===== src/rtl/ps2_receiver_if.sv =====
// Signal bundle between a PS/2 line/consumer side and the ps2_receiver core.
// The master drives the pins and pop request; the slave (receiver) returns scan codes and status.
interface ps2_receiver_if;
   logic       ps2_clk;
   logic       ps2_data;
   logic       nextdata_n;
   logic [7:0] data;
   logic       ready;
   logic       overflow;
   logic       frame_err;

   modport master (
      output ps2_clk,
      output ps2_data,
      output nextdata_n,
      input  data,
      input  ready,
      input  overflow,
      input  frame_err
   );

   modport slave (
      input  ps2_clk,
      input  ps2_data,
      input  nextdata_n,
      output data,
      output ready,
      output overflow,
      output frame_err
   );
endinterface


===== src/rtl/ps2_receiver.sv =====
// PS/2 frame deserialiser with start/parity/stop checking, mid-frame timeout and a
// small scan-code FIFO popped by an active-low acknowledge.
module ps2_receiver #(
   parameter int unsigned ADDR_W  = 3,
   parameter int unsigned TIMEOUT = 5000
) (
   input  logic          clk,
   input  logic          clrn,
   ps2_receiver_if.slave ps2_if
);

   localparam int unsigned DEPTH = 1 << ADDR_W;
   localparam int unsigned IW    = $clog2(TIMEOUT + 1);

   typedef enum logic {
      ST_IDLE,
      ST_SHIFT
   } state_t;

   state_t            state_q, state_d;
   logic [2:0]        sclk_q;
   logic [1:0]        sdat_q;
   logic [3:0]        cnt_q, cnt_d;
   logic [9:0]        shift_q, shift_d;
   logic [IW-1:0]     idle_q, idle_d;
   logic [ADDR_W-1:0] w_ptr_q, w_ptr_d;
   logic [ADDR_W-1:0] r_ptr_q, r_ptr_d;
   logic [7:0]        fifo_q [DEPTH];
   logic [7:0]        fifo_d [DEPTH];
   logic              overflow_q, overflow_d;
   logic              frame_err_q, frame_err_d;

   logic fall;
   logic data_sync;
   logic frame_ok;
   logic full;
   logic ready;
   logic pop;
   logic wr_en;
   logic drop;

   assign fall      = sclk_q[2] & ~sclk_q[1];
   assign data_sync = sdat_q[1];
   // Stop bit is taken straight from the line on the 11th edge, never stored.
   assign frame_ok  = ~shift_q[0] & data_sync & (^shift_q[9:1]);
   assign ready     = (w_ptr_q != r_ptr_q);
   assign full      = ((w_ptr_q + ADDR_W'(1)) == r_ptr_q);
   assign pop       = ready & ~ps2_if.nextdata_n;

   assign ps2_if.data      = fifo_q[r_ptr_q];
   assign ps2_if.ready     = ready;
   assign ps2_if.overflow  = overflow_q;
   assign ps2_if.frame_err = frame_err_q;

   always_comb begin
      state_d     = state_q;
      cnt_d       = cnt_q;
      shift_d     = shift_q;
      idle_d      = idle_q;
      frame_err_d = 1'b0;
      wr_en       = 1'b0;
      drop        = 1'b0;

      case (state_q)
         ST_IDLE: begin
            idle_d = '0;
            if (fall) begin
               shift_d[0] = data_sync;
               cnt_d      = 4'd1;
               state_d    = ST_SHIFT;
            end
         end
         ST_SHIFT: begin
            if (fall) begin
               idle_d = '0;
               if (cnt_q == 4'd10) begin
                  cnt_d   = '0;
                  state_d = ST_IDLE;
                  if (!frame_ok) begin
                     frame_err_d = 1'b1;
                  end else if (full) begin
                     drop = 1'b1;
                  end else begin
                     wr_en = 1'b1;
                  end
               end else begin
                  shift_d[cnt_q] = data_sync;
                  cnt_d          = cnt_q + 4'd1;
               end
            end else if (idle_q == IW'(TIMEOUT)) begin
               cnt_d       = '0;
               idle_d      = '0;
               frame_err_d = 1'b1;
               state_d     = ST_IDLE;
            end else begin
               idle_d = idle_q + IW'(1);
            end
         end
         default: begin
            state_d = ST_IDLE;
            cnt_d   = '0;
            idle_d  = '0;
         end
      endcase
   end

   // Full is judged on the pre-update pointers, so a concurrent pop never rescues a drop.
   always_comb begin
      fifo_d     = fifo_q;
      w_ptr_d    = w_ptr_q;
      r_ptr_d    = r_ptr_q;
      overflow_d = overflow_q;
      if (wr_en) begin
         fifo_d[w_ptr_q] = shift_q[8:1];
         w_ptr_d         = w_ptr_q + ADDR_W'(1);
      end
      if (pop) begin
         r_ptr_d    = r_ptr_q + ADDR_W'(1);
         overflow_d = 1'b0;
      end
      if (drop) begin
         overflow_d = 1'b1;
      end
   end

   always_ff @(posedge clk) begin
      if (!clrn) begin
         state_q     <= ST_IDLE;
         sclk_q      <= '1;
         sdat_q      <= '1;
         cnt_q       <= '0;
         shift_q     <= '0;
         idle_q      <= '0;
         w_ptr_q     <= '0;
         r_ptr_q     <= '0;
         overflow_q  <= 1'b0;
         frame_err_q <= 1'b0;
         for (int unsigned i = 0; i < DEPTH; i++) begin
            fifo_q[i] <= '0;
         end
      end else begin
         state_q     <= state_d;
         sclk_q      <= {sclk_q[1:0], ps2_if.ps2_clk};
         sdat_q      <= {sdat_q[0], ps2_if.ps2_data};
         cnt_q       <= cnt_d;
         shift_q     <= shift_d;
         idle_q      <= idle_d;
         w_ptr_q     <= w_ptr_d;
         r_ptr_q     <= r_ptr_d;
         overflow_q  <= overflow_d;
         frame_err_q <= frame_err_d;
         for (int unsigned i = 0; i < DEPTH; i++) begin
            fifo_q[i] <= fifo_d[i];
         end
      end
   end

endmodule


===== src/flat_wrapper.sv =====
// flat-port wrapper written by rule: the top's interface ports become plain ports
module ps2_receiver_flat 
#(
   parameter int unsigned ADDR_W  = 3,
   parameter int unsigned TIMEOUT = 5000
)
  (clk, clrn, ps2_if_ps2_clk, ps2_if_ps2_data, ps2_if_nextdata_n, ps2_if_data, ps2_if_ready, ps2_if_overflow, ps2_if_frame_err);
  ps2_receiver_if ps2_if_i ();
  input  logic clk;
  input  logic clrn;
  input wire logic [$bits(ps2_if_i.ps2_clk)-1:0] ps2_if_ps2_clk;
  input wire logic [$bits(ps2_if_i.ps2_data)-1:0] ps2_if_ps2_data;
  input wire logic [$bits(ps2_if_i.nextdata_n)-1:0] ps2_if_nextdata_n;
  output wire logic [$bits(ps2_if_i.data)-1:0] ps2_if_data;
  output wire logic [$bits(ps2_if_i.ready)-1:0] ps2_if_ready;
  output wire logic [$bits(ps2_if_i.overflow)-1:0] ps2_if_overflow;
  output wire logic [$bits(ps2_if_i.frame_err)-1:0] ps2_if_frame_err;
  assign ps2_if_i.ps2_clk = ps2_if_ps2_clk;
  assign ps2_if_i.ps2_data = ps2_if_ps2_data;
  assign ps2_if_i.nextdata_n = ps2_if_nextdata_n;
  assign ps2_if_data = ps2_if_i.data;
  assign ps2_if_ready = ps2_if_i.ready;
  assign ps2_if_overflow = ps2_if_i.overflow;
  assign ps2_if_frame_err = ps2_if_i.frame_err;
  ps2_receiver #(.ADDR_W(ADDR_W), .TIMEOUT(TIMEOUT)) u_core (.clk(clk), .clrn(clrn), .ps2_if(ps2_if_i));
endmodule

===== config.mk =====
export PLATFORM = ihp-sg13g2
export DESIGN_NAME = ps2_receiver_flat
export DESIGN_NICKNAME = d
export VERILOG_FILES = /design/src/rtl/ps2_receiver_if.sv /design/src/rtl/ps2_receiver.sv /design/src/flat_wrapper.sv
export SDC_FILE = /design/constraint.sdc
export NUM_CORES = 1
export LEC_CHECK = 0
export ABC_AREA = 0
export BUFFER_PORTS_ARGS = -buffer_cell sg13g2_buf_2
export CORE_MARGIN = 18
export CORE_UTILIZATION = 60
export DETAILED_ROUTE_END_ITERATION = 16
export PLACE_DENSITY = 0.83
export SLEW_MARGIN = 30
export SYNTH_ARGS = -nofsm -noshare
export SYNTH_HDL_FRONTEND = slang
export SYNTH_SLANG_ARGS = --single-unit

===== constraint.sdc =====
create_clock -name clk -period 2.66 [get_ports clk]
set_clock_uncertainty 0.05 [all_clocks]
set_input_delay 0.266 -clock clk [delete_from_list [all_inputs] [get_ports clk]]
set_output_delay 0.266 -clock clk [all_outputs]
set_load 0.03 [all_outputs]

# Word-level counts from Yosys, hierarchy flattened
# Index checks and enable logic that the tools add are counted.
[totals] ff_bits=105 inputBits=5 output_inout_bits=11 elab_cells=97
[op_classes] add_sub_neg=4 n_lt_le_gt_ge=5 eq_ne=8 muxes=42 n_bitwise=11 n_reduce_logical=8
[op_table] op="bitwise mux 64 bit" n=1
[op_table] op="two-way mux 13 bit" n=2
[op_table] op="case mux 13 bit (2 select lines)" n=1
[op_table] op="binary-select mux 8 bit (select 3 bit)" n=1
[op_table] op="demux 8 bit (select 3 bit)" n=1
[op_table] op="two-way mux 1 bit" n=24
[op_table] op="two-way mux 8 bit" n=3
[op_table] op="two-way mux 4 bit" n=4
[op_table] op="adder 13 x 1 -> 13 bit, second input constant" n=1
[op_table] op="equality test 13 bit, second input constant" n=1
[op_table] op="bitwise mux 10 bit" n=1
[op_table] op="XOR reduction 9 bit" n=1
[op_table] op="greater-or-equal comparator 4 bit, second input constant" n=2
[op_table] op="NOT 3 -> 4 bit" n=2
[op_table] op="case mux 4 bit (2 select lines)" n=1
[op_table] op="adder 3 x 1 -> 3 bit, second input constant" n=2
[op_table] op="AND reduction 3 bit" n=2
[op_table] op="less-than comparator 4 x 5 -> 1 bit, second input constant" n=1
[op_table] op="NOT 1 bit" n=5
[op_table] op="adder 4 x 1 -> 4 bit, second input constant" n=1
[op_table] op="bitwise AND 1 bit" n=4
[op_table] op="demux 1 bit (select 4 bit)" n=1
[op_table] op="equality test 4 bit, second input constant" n=1
[op_table] op="greater-or-equal comparator 4 x 1 -> 1 bit, second input constant" n=1
[op_table] op="other kinds (10)" n=14

# Logic depth before layout (Yosys ltp)
# Gate-level depths: netlist of run 1.
[depth] depth_word=8 mapped_depth=9 mapped_depth_nobuf=6

# Least setup slack after synthesis of run 1
# No wires, ideal clock.
[synth_timing] path_kind="reg-to-output" start="register u_core.r_ptr_q[0]" end="output ps2_if_data[2]" arrival_ns=1.300 required_time_ns=2.344 setup_slack_ns=1.044 stages_incl_launch_ff=6 path_buffers=3 path_cell_list="dfrbpq_1 > buf_1 > buf_2 > buf_1 > mux4_1 > mux2_1"
[synth_between] elab_chain_len=4
[synth_rtl] element="from (decl)" line_no="ps2_receiver.sv:27" source="logic [ADDR_W-1:0] r_ptr_q, r_ptr_d;"
[synth_rtl] element="from (signal assigned)" line_no="ps2_receiver.sv:149" source="r_ptr_q <= r_ptr_d;"
[synth_rtl] element="NOT 3 -> 4 bit (implied by the code)" line_no="ps2_receiver.sv:50" source="assign ps2_if.data = fifo_q[r_ptr_q];"
[synth_rtl] element="binary-select mux 8 bit (select 3 bit)" line_no="ps2_receiver.sv:50"
[synth_rtl] element="two-way mux 8 bit (implied by the code) (2 in series)" line_no="ps2_receiver.sv:50"
[synth_rtl] element="to (decl)" line_no="flat_wrapper.sv:14" source="output wire logic [$bits(ps2_if_i.data)-1:0] ps2_if_data;"
# No other way between the ends. The select of a mux whose other input is x is not followed.

# Worst setup path in the final report of run 1
[layout_timing] start="register u_core.r_ptr_q[0]" end="output ps2_if_data[3]"
# Same word-level chain as after synthesis.

==> results of run 1 <==
## metal layers
layer	global-route usage, %	part of all wire (%)	vias to the layer above
Metal4	0.424	4.4	0
Metal1	-	-	1995
Metal3	11.0	40	86
Metal2	20.6	55	1687
Metal5	0	0	-
## critical path: cells and delay by family, from the launching register on
family / cells / cell delay [ns]
buffers and inverters: 4 / 0.95
DFF: 1 / 0.20
muxes: 2 / 0.46
## report_power, final
| part | total, µW | internal (µW) | switching (µW) |
|---|---|---|---|
| sequential | 2130 | 2130 | 2.98 |
| clock | 838 | 462 | 375 |
| combinational | 49.2 | 10.6 | 38.6 |
## through the flow
stage                     worst slack, ns  util (%)  area, µm²  total power (µW)
final                               0.389      67.7      11400              3020
after global placement              0.755      65.1      10900              2200
after global routing                0.201      67.7      11400              3100
after detailed placement            0.705      65.1      10900              2200
after floorplan                      1.04         -      11000              2200
after CTS                           0.329      67.7      11400              3040
## worst paths after layout
kind,cells past startpoint,to,start,slack [ns]
worst min register to register,1,u_core.sdat_q[1]$_SDFF_PN1_,u_core.sdat_q[0]$_SDFF_PN1_,0.22
worst max register to register,6,u_core.fifo_q[22]$_SDFFE_PN0P_,u_core.state_q$_SDFF_PN0_,0.72
worst max-delay path,6,ps2_if_data[3],u_core.r_ptr_q[0]$_SDFFE_PN0P_,0.39
worst min-delay path,2,u_core.sdat_q[0]$_SDFF_PN1_,ps2_if_ps2_data,0.04
## logic make-up (layout without fill, tap and decap cells)
kind of cell,Yosys count,after routing,share of synthesized area [%]
compound gates,31,31,2.86
xor+xnor,29,29,4.09
buf+inv,57,77,4.96
flops,105,105,50.0
mux,99,99,20.6
other cells,1,105,0.0706
simple gates,198,198,17.4
## flip-flops by register name (all words and copies together), names as in the netlist
signal and flops:
u_core.fifo_q 64, u_core.idle_q 13, u_core.shift_q 10, u_core.cnt_q 4, u_core.r_ptr_q 3, u_core.sclk_q 3, u_core.w_ptr_q 3, u_core.sdat_q 2
u_core.ps2_if.frame_err 1, u_core.ps2_if.overflow 1, u_core.state_q 1
## placed cells by master, fill, tap and decap left out, types with 9 or more instances in the layout
cell type        count
sg13g2_nand3_1       9
sg13g2_nor3_1       13
sg13g2_buf_8        16
sg13g2_o21ai_1      11
sg13g2_mux4_1       16
sg13g2_tiehi       105
sg13g2_a21oi_1      16
sg13g2_nand2b_1     12
sg13g2_mux2_1       83
sg13g2_xor2_1       12
sg13g2_nor2_1       35
sg13g2_inv_1        13
sg13g2_dfrbpq_1    105
sg13g2_buf_1        32
sg13g2_buf_2        15
sg13g2_and2_1       85
sg13g2_nor4_1        9
sg13g2_nand2_1      14
sg13g2_xnor2_1      17
## area by class of cell
class / count / share of cell area [%]
tie: 105 / 6.71
timing repair buffer: 47 / 3.24
sequential: 105 / 45.3
clock inverter: 7 / 0.335
inverter: 6 / 0.288
clock buffer: 17 / 3.45
multi-input combinational: 357 / 40.7
==> results.md, run 1 <==
- result of the run: finished, violations left
- failing checks: max-fanout violations
- count of cell types in the netlist: 31
- vertical extent of the die: 167 µm
- Hold Violations, Final: 0
- clock-pin slew reported for the worst setup and hold paths after clock tree synthesis: 0.04 ns
- number of tap cells inserted: 0
- cell with the most instances after synthesis: sg13g2_dfrbpq_1
- Tcrit/Tclk final: 85.4%
- gr usage total: 7.68%
- Starting DRT DRC Count: 171
- Setup crit start kind: flop
- CTS tree: done
- Min-Delay Path Class: input pin to flop
- antenna violations before repair: 0
- first-pass GRT wire length: 25,100 µm
- worst endpoint required time: 2.34 ns
- standby leakage power: 0.394 µW
- Primary FF master, synth: sg13g2_dfrbpq_1
- standard-cell row count: 34
- vias in the first global route: 3,947
- final-layout fill cell count: 792
- antenna diode count: 0
- maximum number of pins on one net before global-route repair: 17
- final number of max-transition violations: 0
- maxcap violations: 0
- cell taking the most area after synthesis: sg13g2_dfrbpq_1
- synthesized instance count: 520
- maximum vdd ir drop: 4.21 mV
- DR WL Metal4: 668 µm
- floorplan core area: 16,800 µm²
- synthesized area per cell: 19.8 µm²
- dominant cells by area after synthesis: sg13g2_dfrbpq_1 50%, sg13g2_mux2_1 15%, sg13g2_and2_1 7.5%, sg13g2_mux4_1 5.9%, sg13g2_buf_1 2.5%
- type of destination of the critical path: output port
- FF+latch area: 5140 µm²
- CP max stage cell: sg13g2_buf_1
- worst path cell trace: buf_1, buf_1, buf_1, mux4_1, mux2_1, buf_2
- TritonRoute pass-1 iters: 4
- Num CTS Buffers: 17
- Tmin final: 2.27 ns
- die span in x: 167 µm
- cell area after synthesis: 10,300 µm²
- achievable frequency: 440 MHz
- Finished Layout Cells: 644
- fraction of final layout cells with drive strength greater than 1: 5.43%
- top cells by count, synth: 105 x sg13g2_dfrbpq_1, 85 x sg13g2_and2_1, 83 x sg13g2_mux2_1, 35 x sg13g2_buf_1, 35 x sg13g2_nor2_1
- RD Place Congestion: 0.460
- highest cell delay on the worst timing path: 0.39 ns
- Ports: 16
- Routed Metal3 length: 6140 µm
- buffers inserted during post-CTS setup optimization: 0
- ANT nets after route: 0
- number of hold buffers added after CTS: 0
- wire length the detailed router placed on Metal2: 8430 µm
- IO buf count: 15
- Most common cell on crit path: sg13g2_buf_1
- Max FO, Critical Path: 8
- sum of negative setup slack: 0 ns
- number of max-fanout violations in the final report: 1
- top-area cell type share of the netlist area: 50.0%
- area of combinational cells with multiple inputs: 4620 µm²
- initial cell density of the core: 61.3%
- number of synthesized register bits: 105
- Worst Hold Margin: 0.0382 ns
- Remaining Overflow, GRT: 0
- routed wire length: 15,200 µm
- DRC violations left: 0
- Cell Pwr Density: 266 nW/µm²
- final-stage net count: 644
- Yosys warning count: 1
- register area share after synthesis: 50.0%
- number of setup violations in the final report: 0
- number of levels the H-tree was split into: 4
- clock tree sinks: 105
- Max Root-Sink Buffers: 2
- Worst-Skew Late Latency: 0.34 ns
- setup repair after global routing missed its margin: false
- critical path start-end classification: flop to output port
- ratio of routed vias to standard cells: 5.85
- Arrival @ worst endpoint: 1.96 ns
- Inst Count DP: 620
- synth-to-layout area growth: 10.5%
- half-perimeter wire length after detailed placement: 11,600 µm
- post-cts sizing count: 0
- Die Outline Area: 27,900 µm²
- clk root buf: sg13g2_buf_4
- Vias: 3,768
- Tightest Pin Transition: 0.639 ns
- average routed wire per standard cell: 23.7 µm
- Max-Slew Margin vs Limit: 74.5%
Note: power is estimated with default switching activity, not from simulation.
==> run 2: changes to the inputs <==
CELL_PAD_IN_SITES_DETAIL_PLACEMENT = 1   (was default)
CELL_PAD_IN_SITES_GLOBAL_PLACEMENT = 2   (was default)
CORE_UTILIZATION = 48   (was 60)
PLACE_DENSITY = 0.9   (was 0.83)
==> run 2 against run 1 <==
- the flow still finishes with violations (max-fanout violations)
- non-clock buffer count is 2 lower
- clock-buffer cell count unchanged
- worst setup slack better by 0.084 ns
- global-route usage fell by 0.37 points
- fmax grew 3.9%
- die area is 19% higher
- highest routed layer unchanged
==> results.md, run 2 (same netlist as run 1, synthesis figures left out) <==
- Vias: 3,708
- TritonRoute pass-1 iters: 4
- Num CTS Buffers: 17
- first-pass GRT wire length: 27,500 µm
- vias in the first global route: 4,080
- synth-to-layout area growth: 13.8%
- number of tap cells inserted: 0
- Starting DRT DRC Count: 208
- standby leakage power: 0.588 µW
- maximum number of pins on one net before global-route repair: 17
- antenna diode count: 0
- Worst-Skew Late Latency: 0.30 ns
- Setup crit start kind: flop
- Switch Pwr: 502 µW
- final-stage net count: 642
- maxcap violations: 0
- Min-Delay Path Class: input pin to flop
- die span in x: 182 µm
- Ports: 16
- number of max-fanout violations in the final report: 1
- achievable frequency: 457 MHz
- critical path start-end classification: flop to output port
- antenna violations before repair: 0
- post-cts sizing count: 0
- sum of negative setup slack: 0 ns
- Tcrit/Tclk final: 82.2%
- Arrival @ worst endpoint: 1.87 ns
- RD Place Congestion: 0.452
- internal power: 3050 µW
- floorplan core area: 21,000 µm²
- Tightest Pin Transition: 0.732 ns
- fraction of final layout cells with drive strength greater than 1: 5.45%
- worst endpoint required time: 2.34 ns
- initial cell density of the core: 49.1%
- failing checks: max-fanout violations
- setup repair after global routing missed its margin: false
- Cell Pwr Density: 304 nW/µm²
- largest registers in the final layout: u_core.fifo_q: 64 flops, u_core.idle_q: 13 flops, u_core.shift_q: 10 flops
- clock-pin slew reported for the worst setup and hold paths after clock tree synthesis: 0.03 ns
- maximum vdd ir drop: 6.21 mV
- vertical extent of the die: 182 µm
- clk root buf: sg13g2_buf_8
- Tmin final: 2.19 ns
- gr usage total: 7.31%
- Combinational Power Share: 1.4%
- Hold Violations, Final: 0
- result of the run: finished, violations left
- Remaining Overflow, GRT: 0
- Max FO, Critical Path: 8
- number of levels the H-tree was split into: 4
- number of hold buffers added after CTS: 0
- CTS tree: done
- Max-Slew Margin vs Limit: 70.8%
- Sw Ratio: 14.1%
- placed instance area: 10,900 µm²
- type of destination of the critical path: output port
- Sequential Power Share: 60.1%
- IO buf count: 15
- most frequent cells in the layout: 105 x sg13g2_dfrbpq_1, 105 x sg13g2_tiehi, 85 x sg13g2_and2_1
- ANT nets after route: 0
- clock tree sinks: 105
- average routed wire per standard cell: 26.7 µm
- part of the power in the clock network: 38.5%
- standard-cell row count: 38
- half-perimeter wire length after detailed placement: 12,500 µm
- Top reg by flops: u_core.fifo_q
- final instance area: 11,700 µm²
- max reg flops: 64
- buffers inserted during post-CTS setup optimization: 0
- Die Outline Area: 33,300 µm²
- routed wire length: 17,200 µm
- final number of max-transition violations: 0
- DRC violations left: 0
- Max Root-Sink Buffers: 2
- ratio of routed vias to standard cells: 5.78
- number of setup violations in the final report: 0
run 2: cell count changes in the layout (fill, tap and decap cells not counted), sizes merged:
cell	previous run	this run
buf	64	62
run 2: cell type report:
cell class                      count  area, µm²
Tie cell                          105        762
Timing Repair Buffer               45        354
Fill cell                        1303       9260
Multi-Input combinational cell    357       4620
Clock inverter                      7       38.1
Clock buffer                       17        749
Sequential cell                   105       5140
Inverter                            6       32.7
run 2: per-stage QoR:
stage / hold slack, ns / power (µW) / std cells / setup slack [ns] / util (%)
after floorplan: 0.203 / 2200 / 624 / 1.04 / -
after global placement: 0.206 / 2210 / 618 / 0.649 / 52.1
after detailed placement: 0.211 / 2210 / 618 / 0.639 / 52.1
after CTS: 0.0653 / 3580 / 642 / 0.434 / 55.8
after global routing: 0.0660 / 3650 / 642 / 0.359 / 55.8
final: 0.0789 / 3560 / 642 / 0.473 / 55.8
run 2: path summary, 6_finish.rpt:
kind	startpoint	to	slack, ns	cells after the start
worst min-delay path	ps2_if_ps2_data	u_core.sdat_q[0]$_SDFF_PN1_	0.08	2
worst max-delay path	u_core.r_ptr_q[0]$_SDFFE_PN0P_	ps2_if_data[3]	0.47	5
worst max register to register	u_core.r_ptr_q[0]$_SDFFE_PN0P_	u_core.fifo_q[25]$_SDFFE_PN0P_	0.63	6
worst min register to register	u_core.sdat_q[0]$_SDFF_PN1_	u_core.sdat_q[1]$_SDFF_PN1_	0.21	1
run 2: power by group through the flow:
stage | logic [µW] | clock network, µW | registers [µW]
floorplan | 38.5 | 0 | 2160
global placement | 46.6 | 0 | 2160
detailed placement | 47.5 | 0 | 2160
CTS | 47.6 | 1400 | 2140
global route | 58.2 | 1460 | 2140
finish | 50.2 | 1370 | 2140
run 2: worst max-delay path: stages, from the launching register on:
cell	delay, ns
sg13g2_dfrbpq_1	0.26
sg13g2_buf_1	0.29
sg13g2_buf_1	0.43
sg13g2_mux4_1	0.33
sg13g2_mux2_1	0.13
sg13g2_buf_2	0.12
run 2: per-layer routing:
| layer | GRT usage (%) | routed length (µm) | vias up |
|---|---|---|---|
| Metal5 | 0 | 0 | - |
| Metal2 | 20.2 | 10100 | 1669 |
| Metal1 | - | - | 2000 |
| Metal3 | 10.2 | 6760 | 39 |
| Metal4 | 0.0406 | 327 | 0 |
==> run 3: changes to the inputs <==
CORE_UTILIZATION = 45   (was 48)
PLACE_DENSITY = 0.85   (was 0.9)
clock period = 2.2 ns   (was 2.66 ns; I/O delays follow)
==> run 3 against run 2 <==
- the flow still finishes with violations (max-fanout violations)
- register-to-register slack lost 0.24 ns
- combinational power is 25% higher
- clock-buffer cell count did not move
- via count is 0.38% higher
- first-iteration DRC count shrank 27%
- die area increased by 5.3%
- sequential share of layout area is 0.32 points lower
- clock power rose by 21%
- power up 21%
- non-clock buffer count up 10
- worst setup slack got worse by 0.095 ns
- highest routed layer unchanged
==> results.md, run 3 (same netlist as run 1, synthesis figures left out) <==
- Starting DRT DRC Count: 151
- Ports: 16
- clock tree sinks: 105
- ratio of routed vias to standard cells: 5.71
- max reg flops: 64
- vias in the first global route: 4,138
- Tightest Pin Transition: 0.361 ns
- Tmin final: 1.82 ns
- Tcrit/Tclk final: 82.8%
- initial cell density of the core: 46.3%
- routed wire length: 17,300 µm
- Routed Metal3 length: 7200 µm
- overall power of the completed layout: 4310 µW
- half-perimeter wire length after detailed placement: 12,800 µm
- DRC violations left: 0
- achievable frequency: 549 MHz
- highest cell delay on the worst timing path: 0.29 ns
- wire length the detailed router placed on Metal2: 9780 µm
- number of tap cells inserted: 0
- maximum number of pins on one net before global-route repair: 17
- reg2reg setup slack: 0.39 ns
- number of setup violations in the final report: 0
- Top reg by flops: u_core.fifo_q
- standby leakage power: 0.657 µW
- Finished Layout Cells: 652
- first-pass GRT wire length: 27,900 µm
- antenna violations before repair: 0
- TritonRoute pass-1 iters: 4
- Cell Pwr Density: 366 nW/µm²
- clock-pin slew reported for the worst setup and hold paths after clock tree synthesis: 0.03 ns
- Setup crit start kind: flop
- final instance area: 11,800 µm²
- Most common cell on crit path: sg13g2_buf_1
- average routed wire per standard cell: 26.5 µm
- vertical extent of the die: 187 µm
- final-stage net count: 652
- final number of max-transition violations: 0
- Hold Violations, Final: 0
- fraction of final layout cells with drive strength greater than 1: 5.83%
- IO buf count: 15
- maximum vdd ir drop: 6.79 mV
- start point of the worst hold path: ps2_if_ps2_data
- RD Place Congestion: 0.452
- Vias: 3,722
- clk root buf: sg13g2_buf_8
- most frequent cells in the layout: 105 x sg13g2_dfrbpq_1, 105 x sg13g2_tiehi, 85 x sg13g2_and2_1
- floorplan core area: 22,200 µm²
- CP max stage cell: sg13g2_mux4_1
- failing checks: max-fanout violations
- number of max-fanout violations in the final report: 1
- worst path cell trace: buf_1, buf_1, mux4_1, mux2_1, buf_2
- setup repair after global routing missed its margin: false
- Min-Delay Path Class: input pin to flop
- startpoint of the most critical register-to-register path: u_core.cnt_q[3]$_SDFFE_PN0P_
- Die Outline Area: 35,000 µm²
- combined buffer and inverter count along the critical path: 3
- critical path start-end classification: flop to output port
- maxcap violations: 0
- ANT nets after route: 0
- logic depth of the worst register-to-register path: 6
- antenna diode count: 0
- CTS tree: done
- endpoint with the worst hold slack: u_core.sdat_q[0]$_SDFF_PN1_
- worst endpoint required time: 1.93 ns
- Max FO, Critical Path: 6
- DR WL Metal4: 291 µm
- die span in x: 187 µm
- final-layout fill cell count: 1,410
- Arrival @ worst endpoint: 1.55 ns
- Num CTS Buffers: 17
- gr usage total: 7.16%
- Max-Slew Margin vs Limit: 85.6%
- placed instance area: 11,000 µm²
- kind of cell adding the most delay to the critical path: buffers and inverters
- result of the run: finished, violations left
- Worst-Skew Late Latency: 0.30 ns
- reg2reg end: u_core.fifo_q[32]$_SDFFE_PN0P_
- largest registers in the final layout: u_core.fifo_q: 64 flops, u_core.idle_q: 13 flops, u_core.shift_q: 10 flops
- standard-cell row count: 39
- Remaining Overflow, GRT: 0
- type of destination of the critical path: output port
- Max Root-Sink Buffers: 2
- Inst Count DP: 627
- sum of negative setup slack: 0 ns
- number of levels the H-tree was split into: 4
- number of cells traversed by the worst hold path: 2
- synth-to-layout area growth: 14.6%
==> run 3: timing repair <==
action	CTS	global route
gates resized for setup	0	0
setup buffers	0	0
hold endpoints to repair	0	1
hold buffers	0	1
==> run 3: layout make-up <==
cell class | instances | area, µm² | area share, %
clock inverter | 7 | 38.1 | 0.323
timing repair buffer | 55 | 441 | 3.74
multi-input combinational | 357 | 4620 | 39.2
sequential | 105 | 5140 | 43.6
tie | 105 | 762 | 6.46
clock buffer | 17 | 749 | 6.36
inverter | 6 | 32.7 | 0.277
==> run 3: worst max-delay path by stage <==
stage	from	slack (ns)	cells past startpoint	end
4_1_cts	u_core.r_ptr_q[0]$_SDFFE_PN0P_	0.32	5	ps2_if_data[0]
5_1_grt	u_core.cnt_q[3]$_SDFFE_PN0P_	0.22	6	u_core.fifo_q[32]$_SDFFE_PN0P_
3_5_place_dp	u_core.cnt_q[2]$_SDFFE_PN0P_	0.37	6	u_core.fifo_q[32]$_SDFFE_PN0P_
2_1_floorplan	u_core.r_ptr_q[0]$_SDFFE_PN0P_	0.63	5	ps2_if_data[2]
3_3_place_gp	u_core.cnt_q[2]$_SDFFE_PN0P_	0.42	6	u_core.fifo_q[32]$_SDFFE_PN0P_
6_report	u_core.r_ptr_q[0]$_SDFFE_PN0P_	0.38	5	ps2_if_data[4]
==> run 3: worst reg2reg max path, delay by kind of cell (launching register included) <==
| family | cells | stage delay [ns] |
|---|---|---|
| flops | 1 | 0.26 |
| mux | 2 | 0.48 |
| simple gates | 4 | 0.89 |
==> run 3: power by group <==
part	internal (µW)	switching (µW)	total, µW
Sequential	2580	3.30	2590
Clock	1100	566	1660
Combinational	13.8	48.8	62.6
==> run 3: metal layers <==
layer	vias to the layer above	share of wire [%]	GRT usage, %
Metal1	2020	-	-
Metal3	30	42	10.8
Metal2	1672	57	18.6
Metal5	-	0	0
Metal4	0	1.7	0
==> run 3: per-stage QoR <==
step	hold WS, ns	util [%]	setup slack, ns
detailed placement	0.208	49.4	0.368
CTS	0.00584	53.0	0.325
floorplan	0.203	-	0.630
global route	0.00508	53.1	0.216
finish	0.0289	53.1	0.378
global placement	0.206	49.4	0.416
